--- config.mk ---
export PLATFORM = ihp-sg13g2
export DESIGN_NAME = mem_bus_arbiter
export DESIGN_NICKNAME = d
export VERILOG_FILES = /design/src/rtl/riscv_pkg.sv /design/src/rtl/mem_bus_arbiter.sv
export SDC_FILE = /design/constraint.sdc
export NUM_CORES = 1
export LEC_CHECK = 0
export BUFFER_PORTS_ARGS = -buffer_cell sg13g2_buf_1
export CORE_MARGIN = 18
export CORE_UTILIZATION = 45
export CTS_BUF_LIST = sg13g2_buf_8 sg13g2_buf_16
export CTS_CLUSTER_DIAMETER = 150
export DETAILED_ROUTE_END_ITERATION = 8
export PLACE_DENSITY = 0.86
export SYNTH_ARGS = -nofsm -noshare
export SYNTH_HDL_FRONTEND = slang
export SYNTH_SLANG_ARGS = --single-unit
--- constraint.sdc ---
create_clock -name clk_i -period 1.3 [get_ports clk_i]
set_clock_uncertainty 0.2 [all_clocks]
set_input_delay 0.26 -clock clk_i [delete_from_list [all_inputs] [get_ports clk_i]]
set_output_delay 0.26 -clock clk_i [all_outputs]
set_load 0.03 [all_outputs]
--- src/rtl/riscv_pkg.sv ---
// Shared types for the memory-bus arbiter.
//   arb_state_e : arbiter FSM states (one bus transaction outstanding at a time)
//   grant_e     : which requester owns the current bus transaction
package riscv_pkg;

  typedef enum logic [1:0] {
    IDLE    = 2'd0,
    BUSY_IF = 2'd1,
    BUSY_DM = 2'd2,
    RESP    = 2'd3
  } arb_state_e;

  typedef enum logic {
    GNT_IF = 1'b0,
    GNT_DM = 1'b1
  } grant_e;

endpackage

--- src/rtl/mem_bus_arbiter.sv ---
// Two-master arbiter in front of a single shared memory bus.
// Instruction fetch (read-only) and data memory (load/store) requesters
// compete; data wins by default, but after STARVE_LIMIT consecutive data
// grants with a fetch waiting, the fetch is forced through.
//
// Ports
//   clk_i, rst_ni                  clock, asynchronous active-low reset
//   if_req_i, if_addr_i            fetch request (level) and address
//   if_rdata_o, if_done_o          fetch data (held) and completion pulse
//   dm_req_i, dm_we_i, dm_strb_i,
//   dm_addr_i, dm_wdata_i          data request (level) and command
//   dm_rdata_o, dm_done_o          load data (held) and completion pulse
//   bus_req_o, bus_we_o, bus_strb_o,
//   bus_addr_o, bus_wdata_o        registered bus command
//   bus_ack_i, bus_rdata_i         bus completion and read data
//
// STARVE_LIMIT is meaningful in the range 1..15.
module mem_bus_arbiter
  import riscv_pkg::*;
#(
  parameter int ADDR_W       = 32,
  parameter int DATA_W       = 32,
  parameter int STARVE_LIMIT = 4
) (
  input  logic                clk_i,
  input  logic                rst_ni,
  input  logic                if_req_i,
  input  logic [ADDR_W-1:0]   if_addr_i,
  output logic [DATA_W-1:0]   if_rdata_o,
  output logic                if_done_o,
  input  logic                dm_req_i,
  input  logic                dm_we_i,
  input  logic [DATA_W/8-1:0] dm_strb_i,
  input  logic [ADDR_W-1:0]   dm_addr_i,
  input  logic [DATA_W-1:0]   dm_wdata_i,
  output logic [DATA_W-1:0]   dm_rdata_o,
  output logic                dm_done_o,
  output logic                bus_req_o,
  output logic                bus_we_o,
  output logic [DATA_W/8-1:0] bus_strb_o,
  output logic [ADDR_W-1:0]   bus_addr_o,
  output logic [DATA_W-1:0]   bus_wdata_o,
  input  logic                bus_ack_i,
  input  logic [DATA_W-1:0]   bus_rdata_i
);

  localparam int CNT_W = $clog2(STARVE_LIMIT + 1);
  localparam logic [CNT_W-1:0] CNT_MAX = CNT_W'(STARVE_LIMIT);

  arb_state_e       state, state_nxt;
  grant_e           owner;
  logic [CNT_W-1:0] starve_cnt;
  logic             grant_if, grant_dm;

  // Grants are only issued from IDLE; data wins unless fetch has starved.
  always_comb begin
    grant_if = 1'b0;
    grant_dm = 1'b0;
    if (state == IDLE) begin
      if (if_req_i && (!dm_req_i || (starve_cnt == CNT_MAX))) begin
        grant_if = 1'b1;
      end else if (dm_req_i) begin
        grant_dm = 1'b1;
      end
    end
  end

  always_ff @(posedge clk_i or negedge rst_ni) begin
    if (!rst_ni) begin
      state <= IDLE;
    end else begin
      state <= state_nxt;
    end
  end

  // Acks outside BUSY_* fall through the default hold and are ignored.
  always_comb begin
    state_nxt = state;
    case (state)
      IDLE: begin
        if (grant_if) begin
          state_nxt = BUSY_IF;
        end else if (grant_dm) begin
          state_nxt = BUSY_DM;
        end
      end
      BUSY_IF, BUSY_DM: begin
        if (bus_ack_i) begin
          state_nxt = RESP;
        end
      end
      RESP:    state_nxt = IDLE;
      default: state_nxt = IDLE;
    endcase
  end

  // Command capture at grant time keeps the bus fields stable for the whole
  // transaction even if the requester changes or drops its inputs.
  always_ff @(posedge clk_i or negedge rst_ni) begin
    if (!rst_ni) begin
      owner       <= GNT_IF;
      starve_cnt  <= '0;
      bus_we_o    <= 1'b0;
      bus_strb_o  <= '0;
      bus_addr_o  <= '0;
      bus_wdata_o <= '0;
      if_rdata_o  <= '0;
      dm_rdata_o  <= '0;
    end else begin
      if (grant_if) begin
        owner       <= GNT_IF;
        starve_cnt  <= '0;
        bus_we_o    <= 1'b0;
        bus_strb_o  <= '0;
        bus_addr_o  <= if_addr_i;
        bus_wdata_o <= '0;
      end else if (grant_dm) begin
        owner <= GNT_DM;
        // Count only data grants that actually made a fetch wait.
        if (if_req_i && (starve_cnt != CNT_MAX)) begin
          starve_cnt <= starve_cnt + 1'b1;
        end
        bus_we_o    <= dm_we_i;
        bus_strb_o  <= dm_we_i ? dm_strb_i : '0;
        bus_addr_o  <= dm_addr_i;
        bus_wdata_o <= dm_wdata_i;
      end
      if (bus_ack_i && (state == BUSY_IF)) begin
        if_rdata_o <= bus_rdata_i;
      end
      if (bus_ack_i && (state == BUSY_DM)) begin
        dm_rdata_o <= bus_rdata_i;
      end
    end
  end

  always_comb begin
    bus_req_o = (state == BUSY_IF) || (state == BUSY_DM);
    if_done_o = (state == RESP) && (owner == GNT_IF);
    dm_done_o = (state == RESP) && (owner == GNT_DM);
  end

endmodule

== Word level (Yosys, flattened, before mapping) ==
Index checks and enable logic that the tools add are counted.

* Output and inout bits: 136
* Input bits: 138
* Register bits: 139
* Word-level logic and storage cells: 56

* Eq/ne operators: 7
* Bitwise operators: 1
* Add/subtract/negate cells: 1
* Muxes and demuxes: 23
* Reduce and logical (&&, ||, !) cells: 15

{| class="wikitable"
|+ Operators by type and width
! cell !! number
|-
| 32-bit two-way mux || 4
|-
| 4-bit two-way mux || 3
|-
| 1-bit two-way mux || 9
|-
| 3-bit two-way mux || 3
|-
| 1-bit logical AND || 6
|-
| 2-bit two-way mux || 3
|-
| 3-bit inequality test, second input constant || 2
|-
| 2-bit one-hot mux with 3 select lines || 1
|-
| 2-bit equality test, second input constant || 2
|-
| 2-bit AND reduction || 2
|-
| 2-bit nonzero test || 2
|-
| 3-bit by 1-bit adder with 3-bit output, second input constant || 1
|-
| 3-bit equality test, second input constant || 1
|-
| 2-bit by 1-bit equality test with 1-bit output, second input constant || 1
|-
| 2-bit zero test || 1
|-
| 1-bit logical OR || 2
|-
| 2-bit inequality test, second input constant || 1
|-
| 2-bit OR reduction || 1
|-
| 1-bit zero test || 1
|-
| 1-bit NOT || 1
|}

== Depth between registers and ports, before layout ==
Gate-level depths: netlist of the first run.

* Depth after elaboration: 8
* Depth in mapped cells: 9
* Gate-level depth less buffers: 4

== Worst setup path before layout of the first run ==
OpenSTA, ideal clock, no wires.

* Path type: register -> register
* Start: register state[0]
* End: register bus_wdata_o[10]
* Setup slack: 0.119 ns
* Required time: 0.978 ns
* Path buffers: 4
* Setup time: 0.122 ns
* Stages on the path, launching flop included: 9
* Arrival: 0.859 ns
* Clock period less this slack: 1.181 ns
* Cells stage by stage: dfrbpq_1 > buf_8 > nor2_2 > buf_8 > nand2_2 > buf_4 > nor2_2 > buf_8 > o21ai_1

* Cells in the longest elaborated chain, start to end: 3
* Elaborated cells on any way between the ends: 5
* Those cells by class: 3 x mux; 2 x reduce/logical

{| class="wikitable"
|+ RTL lines
! element !! RTL line !! RTL
|-
| start: declaration || mem_bus_arbiter.sv:50 || <nowiki>arb_state_e state, state_nxt;</nowiki>
|-
| start signal: assignment || mem_bus_arbiter.sv:72 || <nowiki>state <= state_nxt;</nowiki>
|-
| 2-bit zero test * || mem_bus_arbiter.sv:59 || <nowiki>if (state == IDLE) begin</nowiki>
|-
| 1-bit two-way mux || mem_bus_arbiter.sv:59 ||
|-
| 32-bit two-way mux or 2-bit nonzero test (tied branches) || -- ||
|-
| end signal: assignment || mem_bus_arbiter.sv:126 || <nowiki>bus_wdata_o <= dm_wdata_i;</nowiki>
|-
| end: declaration || mem_bus_arbiter.sv:42 || <nowiki>output logic [DATA_W-1:0] bus_wdata_o,</nowiki>
|}

Mark *: on every way between the ends. The rest lies on a longest branch, timed or not.
A chain may end at the register's enable or synchronous reset.

== Worst setup path after layout of the first run ==
* Start: register state[1]
* End: register bus_addr_o[15]

* Cells in the longest elaborated chain, start to end: 3
* Elaborated cells on any way between the ends: 5
* Those cells by class: 3 x mux; 2 x reduce/logical

{| class="wikitable"
|+ RTL lines
! element !! RTL line !! RTL
|-
| 2-bit zero test * || mem_bus_arbiter.sv:59 ||
|-
| 1-bit two-way mux || mem_bus_arbiter.sv:59 ||
|-
| 32-bit two-way mux or 2-bit nonzero test (tied branches) || -- ||
|-
| end signal: assignment || mem_bus_arbiter.sv:115 || <nowiki>bus_addr_o <= if_addr_i;</nowiki>
|-
| end signal: assignment || mem_bus_arbiter.sv:125 || <nowiki>bus_addr_o <= dm_addr_i;</nowiki>
|-
| end: declaration || mem_bus_arbiter.sv:41 || <nowiki>output logic [ADDR_W-1:0] bus_addr_o,</nowiki>
|}

Marked as above.

==> results of run 1 <==
-- per-layer routing --
layer,vias to the layer above,share of wire
Metal5,-,0.00038
Metal4,6,0.093
Metal3,477,0.39
Metal2,3407,0.52
Metal1,3145,-
-- sequential cells by signal, summed over array words and instances, names as in the netlist --
register and cells:
bus_strb_o 4, bus_wdata_o 32, dm_rdata_o 32, bus_addr_o 32
if_rdata_o 32, state 2, owner 1, bus_we_o 1
starve_cnt 3
-- power by group through the flow --
stage | Combinational [W] | Sequential [W] | Clock, W
floorplan | 0.00242 | 0.0110 | 0
global placement | 0.00623 | 0.00922 | 0
detailed placement | 0.00636 | 0.00928 | 0
CTS | 0.00680 | 0.00929 | 0.00524
global route | 0.00834 | 0.00952 | 0.00549
finish | 0.00790 | 0.00940 | 0.00527
-- synthesized netlist by cell type --
library cell / number / area [sq um]
nand3_1: 3 / 27.22
nor2b_1: 2 / 18.14
mux2_1: 64 / 1161
nand2b_1: 2 / 18.14
xor2_1: 1 / 14.52
and2_1: 2 / 18.14
a21o_1: 1 / 12.70
buf_4: 4 / 58.06
buf_1: 14 / 101.6
o21ai_1: 74 / 671.3
a22oi_1: 33 / 358.0
nand3b_1: 2 / 25.40
nor2_2: 2 / 21.77
buf_2: 22 / 199.6
nor2b_2: 1 / 12.70
nand2_1: 77 / 558.8
nand2_2: 1 / 10.89
dfrbpq_1: 139 / 6809
and3_1: 32 / 406.4
buf_8: 9 / 212.3
inv_1: 35 / 190.5
nand4_1: 1 / 10.89
a21oi_1: 36 / 326.6
nor2_1: 5 / 36.29
-- how the worst min path moves through the flow --
stage          slack [ns]              end            start  cells after the start
4_1_cts            0.0008   bus_addr_o[29]    if_addr_i[29]                      4
3_5_place_dp         0.07  bus_wdata_o[22]  bus_wdata_o[22]                      2
5_1_grt             0.007   bus_addr_o[29]    if_addr_i[29]                      4
6_report             0.01   bus_addr_o[29]    if_addr_i[29]                      4
3_3_place_gp         0.07  bus_wdata_o[15]  bus_wdata_o[15]                      2
2_1_floorplan        0.08            owner            owner                      2
-- worst max-delay path: cells and delay by family, from the launching register on --
kind,cells,cell delay (ns)
and+or+nand+nor,2,0.19
AOI/OAI and AO/OA,2,0.27
DFF,1,0.19
buffers and inverters,4,0.37
-- layout make-up --
class	count	area, sq um
clock buffer	49	1504
clock inverter	11	59.88
fill	857	5953
inverter	35	192.3
multi-input combinational	339	3848
sequential	139	6815
timing repair buffer	543	6102
-- stage by stage --
stage               hold slack, ns  utilization  TNS (ns)
floorplan                  0.07988            -         0
global placement           0.06925       0.5698   -0.2995
detailed placement         0.07390       0.5698    -1.372
CTS                      0.0007702       0.7248   -0.1159
global route              0.007110       0.7568    -1.640
finish                     0.01023       0.7568   -0.2396
-- logic make-up (layout without fill, tap and decap cells) --
logic type	count (synthesis)	in the layout	share of synthesized area
compound gates	144	144	0.1213
simple gates	130	130	0.1033
xor+xnor	1	1	0.001287
buf+inv	84	638	0.06755
flops	139	139	0.6036
mux	64	64	0.1029
-- repair_timing --
item / in CTS / in global routing
gates resized for setup: 18 / 82
setup endpoints to repair: 12 / 72
setup buffers: 2 / 23
endpoints found under the hold margin: 133 / 0
pin swaps: 1 / 39
hold buffers: 130 / 0
==> results_dict.tcl, run 1 <==
set metrics [dict create \
    avgSynthCellArea_sq_um 20.07 \
    cts.sinks 139 \
    p_total_w 0.02256 \
    dpl_cell_area_sq_um 13950 \
    slowest_stage "dfrbpq_2" \
    place.port_buffers 273 \
    cts_root_buf "buf_8" \
    endpoint_kind "flop" \
    drv_slew 0 \
    internal_power_w 0.01550 \
    grtUsagemetal4 0.01797 \
    worst_pin_slew_ns 0.2174 \
    n_antenna_cell 0 \
    synth_seq_area_share 0.6036 \
    max_cap_violations 0 \
    synth_cells 562 \
    grt_use_total 0.1277 \
    fp.dieH_microns 194.3 \
    stdcell_area_sq_um 18520 \
    violations "max-fanout violations, negative setup slack" \
    timing.fmax_ghz 0.7387 \
    antenna_found_initial 0 \
    crit_type "flop to flop" \
    routed-wl-metal3_mm 15.21 \
    worstHoldPathType "input port to flop" \
    seq_power_share 0.416 \
    wl_metal4_mm 3.642 \
    ys_ff_latch 139 \
    path_cells "nor2_2 -> buf_8 -> nand2_2 -> buf_8 -> buf_8 -> buf_16 -> o21ai_1 -> a22oi_1" \
    mostFrequentLayoutCells "buf_1, dfrbpq_1, dlygate4sd3_1" \
    dp_hpwl_mm 21.68 \
    status "complete, but fails checks" \
    drt-total-wl_mm 39.26 \
    ys_warn_count 1 \
    power_switching_w 0.007063 \
    dp.cells 902 \
    finalNonFillerCells 1116 \
    crit_start "state[1]" \
    overflow 0 \
    core-area_sq_um 24470 \
    grt_max_degree 17 \
    peakVddDrop_mv 22.00 \
    drc 0 \
    slowest_delay_ns 0.19 \
    cts_tree "done" \
    syn-num-nets 700 \
    dr.first_iter.drc_count 626 \
    drive_gt1_frac 0.1478 \
    firstDrtPassIters 5 \
    htree_num_levels 5 \
    pwr-share-clk 0.234 \
    p_per_area_nw_per_um2 1218 \
    vias 7035 \
    grt_setup_unrepaired "yes" \
    min_period_ns 1.354 \
    routedWlPerCell_microns 35.18 \
    clkLatencyLatePin_ns 0.36 \
    r2r_cells 8 \
    fin_crit_sh 1.041 \
    ios 274 \
    vias_per_cell 6.304 \
    final-setup-viol-count 11 \
    place_ws_ns -0.06801 \
    worstSetupStartpointType "flop" \
    reg2reg_from "state[1]" \
    row_count 41 \
    slew_headroom 0.9133 \
    path_max_fanout 8 \
    cts_max_path_buffers 3 \
    p_leak_nw 591.1 \
    switching_share 0.3130 \
    final_nets 1245 \
    metal2Wirelength_mm 20.39 \
    synth_cell_types 24 \
    syn-cell-area_sq_um 11280 \
    finalHoldViolCount 0 \
    endpoint "bus_addr_o[15]" \
    path_clk_slew_ns 0.03 \
    metal2_usage 0.3363 \
    cp.required_ns 1.32 \
    die_w_microns 194.3 \
    fin_ws_ns -0.05366 \
    gp_congestion 0.5928 \
    power_frac_comb 0.350 \
    final_common_cell "buf_1" \
    grt_pass1_wl_mm 53.53 \
    tapCellCount 0 \
    gr-max-usage-layer "Metal2" \
    drv_fanout 1 \
    areaGrowthSynthToFinish_pct 64.17 \
    die-area_sq_um 37770 \
    cts_made_buffers 49 \
    crit_top_cell "buf_8" \
    rrSetupSlack_ns -0.05 \
    initial_utilization 0.4610 \
    cp.arrival_ns 1.37 \
    grt_util_metal3 0.1762 \
    ant_nets 0 \
    grt_pass1_vias 6795 \
    r2r_end "bus_addr_o[15]" \
]
(Power assumes the default switching activity.)
==> run 2, diff against run 1 <==
CORE_MARGIN = unset   (was 18)
PLACE_DENSITY = 0.75   (was 0.86)
==> run 2 against run 1 <==
The flow finishes with violations (negative hold slack, max-fanout violations, negative setup slack). Via count shrank 6.0%. Sequential share of layout area is 0.21 points higher. Wire length fell by 10%. Combinational power shrank 5.3%. Total power decreased by 2.0%.
==> results_dict.tcl, run 2 (same netlist as run 1, synthesis figures left out) <==
set metrics [dict create \
    grt_use_total 0.1197 \
    htree_num_levels 5 \
    fin_hold_ws_ns -0.0005357 \
    row_count 41 \
    mostFrequentLayoutCells "buf_1, dfrbpq_1, dlygate4sd3_1" \
    cp.arrival_ns 0.93 \
    dp.cells 899 \
    switching_share 0.3057 \
    drv_fanout 1 \
    gp_congestion 0.5937 \
    fin_ws_ns -0.09318 \
    n_antenna_cell 0 \
    gr-max-usage-layer "Metal2" \
    antenna_found_initial 0 \
    path_clk_slew_ns 0.02 \
    final-setup-viol-count 13 \
    worst_pin_slew_ns 0.2226 \
    core-area_sq_um 24470 \
    peakVddDrop_mv 17.71 \
    place_ws_ns -0.2134 \
    path_max_fanout 4 \
    p_total_w 0.02212 \
    wl_metal4_mm 2.467 \
    die-area_sq_um 37380 \
    fin_setup_tns_ns -0.4017 \
    dr.first_iter.drc_count 397 \
    grt_pass1_wl_mm 49.96 \
    p_leak_nw 592.2 \
    status "complete, but fails checks" \
    violations "negative hold slack, max-fanout violations, negative setup slack" \
    ios 274 \
    power_frac_comb 0.338 \
    clkLatencyLatePin_ns 0.36 \
    grt_setup_unrepaired "yes" \
    r2r_cells 9 \
    vias_per_cell 5.950 \
    min_period_ns 1.393 \
    areaGrowthSynthToFinish_pct 63.20 \
    utilization 0.7523 \
    finalHoldViolCount 1 \
    fin_crit_sh 1.072 \
    worstSetupStartpointType "flop" \
    drv_slew 0 \
    final_nets 1240 \
    max_cap_violations 0 \
    cts_root_buf "buf_8" \
    drt-total-wl_mm 35.32 \
    slew_headroom 0.9112 \
    internal_power_w 0.01536 \
    firstDrtPassIters 5 \
    grt_util_metal3 0.1779 \
    cp.required_ns 0.84 \
    crit_type "flop to primary output" \
    grt_max_degree 17 \
    power_switching_w 0.006760 \
    endpoint_kind "primary output" \
    initial_utilization 0.4610 \
    drc 0 \
    ant_nets 0 \
    finalNonFillerCells 1111 \
    place.port_buffers 273 \
    cts_max_path_buffers 3 \
    p_per_area_nw_per_um2 1201 \
    worstHoldPathType "input port to flop" \
    vias 6610 \
    timing.fmax_ghz 0.7178 \
    cts_made_buffers 49 \
    fp.dieH_microns 193.3 \
    tapCellCount 0 \
    routed-wl-metal3_mm 14.75 \
    metal2_usage 0.3036 \
    cts_tree "done" \
    overflow 0 \
    dp_hpwl_mm 21.81 \
    min_path_cells 4 \
    seq_power_share 0.423 \
    routedWlPerCell_microns 31.79 \
    metal2Wirelength_mm 18.01 \
    drive_gt1_frac 0.1431 \
    die_w_microns 193.3 \
    final_common_cell "buf_1" \
    grtUsagemetal4 0.01154 \
    cts.sinks 139 \
    grt_pass1_vias 6582 \
    pwr-share-clk 0.239 \
]
==> run 2: what timing repair did <==
action	CTS	global route
endpoints found under the hold margin	136	0
gates resized for setup	18	63
setup endpoints to repair	4	99
pin swaps	1	23
setup buffers	3	17
cloned	0	0
hold buffers	135	0
==> run 2: stage by stage <==
| stage | hold WS [ns] | area [sq um] |
|---|---|---|
| floorplan | 0.07988 | 11280 |
| global placement | 0.06934 | 14060 |
| detailed placement | 0.07455 | 14070 |
| CTS | 0.006497 | 17950 |
| global route | 0.008834 | 18410 |
| finish | -0.0005357 | 18410 |
==> run 2: worst max-delay path, cell delays in order (launching register included) <==
cell      delay (ns)
dfrbpq_2        0.19
buf_8           0.08
xor2_1          0.15
buf_2           0.16
==> run 2: final cells by class <==
class | instances | area [sq um]
multi-input cells | 339 | 3799
clock inverters | 11 | 59.88
flip-flops and latches | 139 | 6813
clock buffers | 49 | 1504
fillers | 900 | 6062
inverters | 35 | 190.5
repair buffers | 538 | 6046
==> run 2: metal layers <==
| metal | vias to the layer above | share of wire |
|---|---|---|
| Metal1 | 3141 | - |
| Metal2 | 3125 | 0.51 |
| Metal3 | 342 | 0.42 |
| Metal4 | 2 | 0.070 |
| Metal5 | - | 0.0025 |
==> run 2: power by group through the flow <==
stage | Combinational, W | Clock (W) | Sequential, W
floorplan | 0.00242 | 0 | 0.0110
global placement | 0.00631 | 0 | 0.00927
detailed placement | 0.00643 | 0 | 0.00930
CTS | 0.00683 | 0.00526 | 0.00931
global route | 0.00793 | 0.00552 | 0.00951
finish | 0.00748 | 0.00528 | 0.00936
==> run 2: worst paths after layout <==
check	start	end	slack, ns
setup reg to reg	state[0]	bus_addr_o[3]	-0.06
hold reg to reg	bus_strb_o[1]	bus_strb_o[1]	0.08
min in group asynchronous	rst_ni	if_rdata_o[5]	0.40
max in group asynchronous	rst_ni	dm_rdata_o[27]	0.15
setup / recovery	state[1]	bus_req_o	-0.09
hold / removal	dm_req_i	state[1]	-0.0005
==> run 3, diff against run 2 <==
BUFFER_PORTS_ARGS = unset   (was -buffer_cell sg13g2_buf_1)
DONT_BUFFER_PORTS = 1   (was unset)
PLACE_DENSITY = unset   (was 0.75)
RECOVER_POWER = 100   (was unset)
==> run 3 against run 2 <==
The flow still finishes with violations (negative hold slack, max-fanout violations, negative setup slack). Flip-flop and latch count unchanged. Combinational power down 47%. Die area unchanged. Cell count down 28%. Via count down 20%. Critical path depth unchanged. Cell area down 14%. Register-to-register slack better by 0.06 ns. First-iteration DRC count down 3.5%. Critical path type unchanged. Largest cell class unchanged.
==> results_dict.tcl, run 3 (same netlist as run 1, synthesis figures left out) <==
set metrics [dict create \
    metal2Wirelength_mm 14.20 \
    firstDrtPassIters 4 \
    worstHoldPathType "input port to asynchronous set/reset pin" \
    drive_gt1_frac 0.1665 \
    status "complete, but fails checks" \
    grt_setup_unrepaired "yes" \
    mostFrequentLayoutCells "dfrbpq_1, dlygate4sd3_1, o21ai_1" \
    place.port_buffers 0 \
    grt_max_degree 140 \
    crit_start "state[1]" \
    fin_hold_ws_ns -0.1973 \
    min_period_ns 1.327 \
    worst_pin_slew_ns 0.1966 \
    cts_root_buf "buf_8" \
    vias_per_cell 6.653 \
    timing.fmax_ghz 0.7535 \
    cts_max_path_buffers 3 \
    slew_headroom 0.9216 \
    drc 0 \
    initial_utilization 0.4610 \
    cts_tree "done" \
    ios 274 \
    slowest_delay_ns 0.19 \
    n_antenna_cell 0 \
    final-setup-viol-count 4 \
    cts.sinks 139 \
    routed-wl-metal3_mm 13.23 \
    path_clk_slew_ns 0.03 \
    worstSetupStartpointType "flop" \
    drt-total-wl_mm 28.96 \
    reg2reg_from "state[1]" \
    final_nets 928 \
    wl_metal4_mm 1.498 \
    grt_use_total 0.09886 \
    die-area_sq_um 37380 \
    grt_pass1_vias 5350 \
    dp_hpwl_mm 19.13 \
    htree_num_levels 5 \
    fin_crit_sh 1.021 \
    dpl_cell_area_sq_um 11500 \
    fp.dieH_microns 193.3 \
    peakVddDrop_mv 13.09 \
    die_w_microns 193.3 \
    slowest_stage "dfrbpq_2" \
    path_cells "buf_8 -> xor2_1 -> buf_4" \
    violations "negative hold slack, max-fanout violations, negative setup slack" \
    p_total_w 0.02068 \
    drv_fanout 1 \
    dr.first_iter.drc_count 383 \
    fin_setup_tns_ns -0.04925 \
    max_cap_violations 0 \
    p_per_area_nw_per_um2 1307 \
    clkLatencyLatePin_ns 0.36 \
    vias 5316 \
    core-area_sq_um 24470 \
    fin_ws_ns -0.02711 \
    place_ws_ns -0.01240 \
    crit_type "flop to primary output" \
    grt_pass1_wl_mm 41.44 \
    routedWlPerCell_microns 36.25 \
    cts_made_buffers 49 \
    p_leak_nw 719.4 \
    r2r_cells 6 \
    cp.arrival_ns 0.87 \
    areaGrowthSynthToFinish_pct 40.27 \
    drv_slew 0 \
    cp.required_ns 0.84 \
    ant_nets 0 \
    row_count 41 \
    finalHoldViolCount 176 \
    endpoint_kind "primary output" \
    stdcell_area_sq_um 15830 \
    tapCellCount 0 \
    gp_congestion 0.6201 \
    antenna_found_initial 0 \
    overflow 0 \
    path_max_fanout 4 \
]
[run 3: final cells by class]
| class | count | area, sq um |
|---|---|---|
| fill | 1044 | 8649 |
| sequential | 139 | 6815 |
| multi-input combinational | 339 | 3785 |
| timing repair buffer | 226 | 3471 |
| clock buffer | 49 | 1504 |
| inverter | 35 | 190.5 |
| clock inverter | 11 | 59.88 |
[run 3: per-layer routing]
layer,part of all wire,vias up,global-route usage
Metal5,0.0011,-,0
Metal4,0.052,2,0.008800
Metal3,0.46,227,0.1570
Metal2,0.49,2568,0.2388
Metal1,-,2519,-
[run 3: what timing repair did]
item,4_1_cts,5_1_grt
setup buffers,4,11
pin swaps,1,19
hold buffers,131,5
resized for setup,17,62
endpoints found under the setup margin,3,52
endpoints found under the hold margin,244,112
[run 3: per-stage QoR]
step | hold WS, ns | utilization | std cells
2_1_floorplan | 0.07988 | - | 562
3_3_place_gp | 0.1116 | 0.4697 | 588
3_5_place_dp | 0.1037 | 0.4697 | 588
4_1_cts | -0.1771 | 0.6258 | 783
5_1_grt | -0.2048 | 0.6466 | 799
6_report | -0.1973 | 0.6466 | 799
[run 3: path summary, 6_finish.rpt]
check                                       to  slack [ns]
min in group clk_i                    state[0]       -0.13
worst max-delay path                 bus_req_o       -0.03
worst min register to register   starve_cnt[2]        0.13
worst max register to register  if_rdata_o[11]           0
worst min-delay path            bus_wdata_o[0]       -0.20
max in group asynchronous             state[0]        0.96
[run 3: power by group]
| group | internal (W) | total, W | switching, W |
|---|---|---|---|
| Clock | 0.00367 | 0.00520 | 0.00153 |
| Sequential | 0.00861 | 0.0115 | 0.00289 |
| Combinational | 0.00228 | 0.00399 | 0.00171 |
[run 3: critical path, delay by kind of cell, from the launching register on]
family	cells	cell delay, ns
XOR/XNOR	1	0.11
buffers and inverters	2	0.21
flip-flops	1	0.19
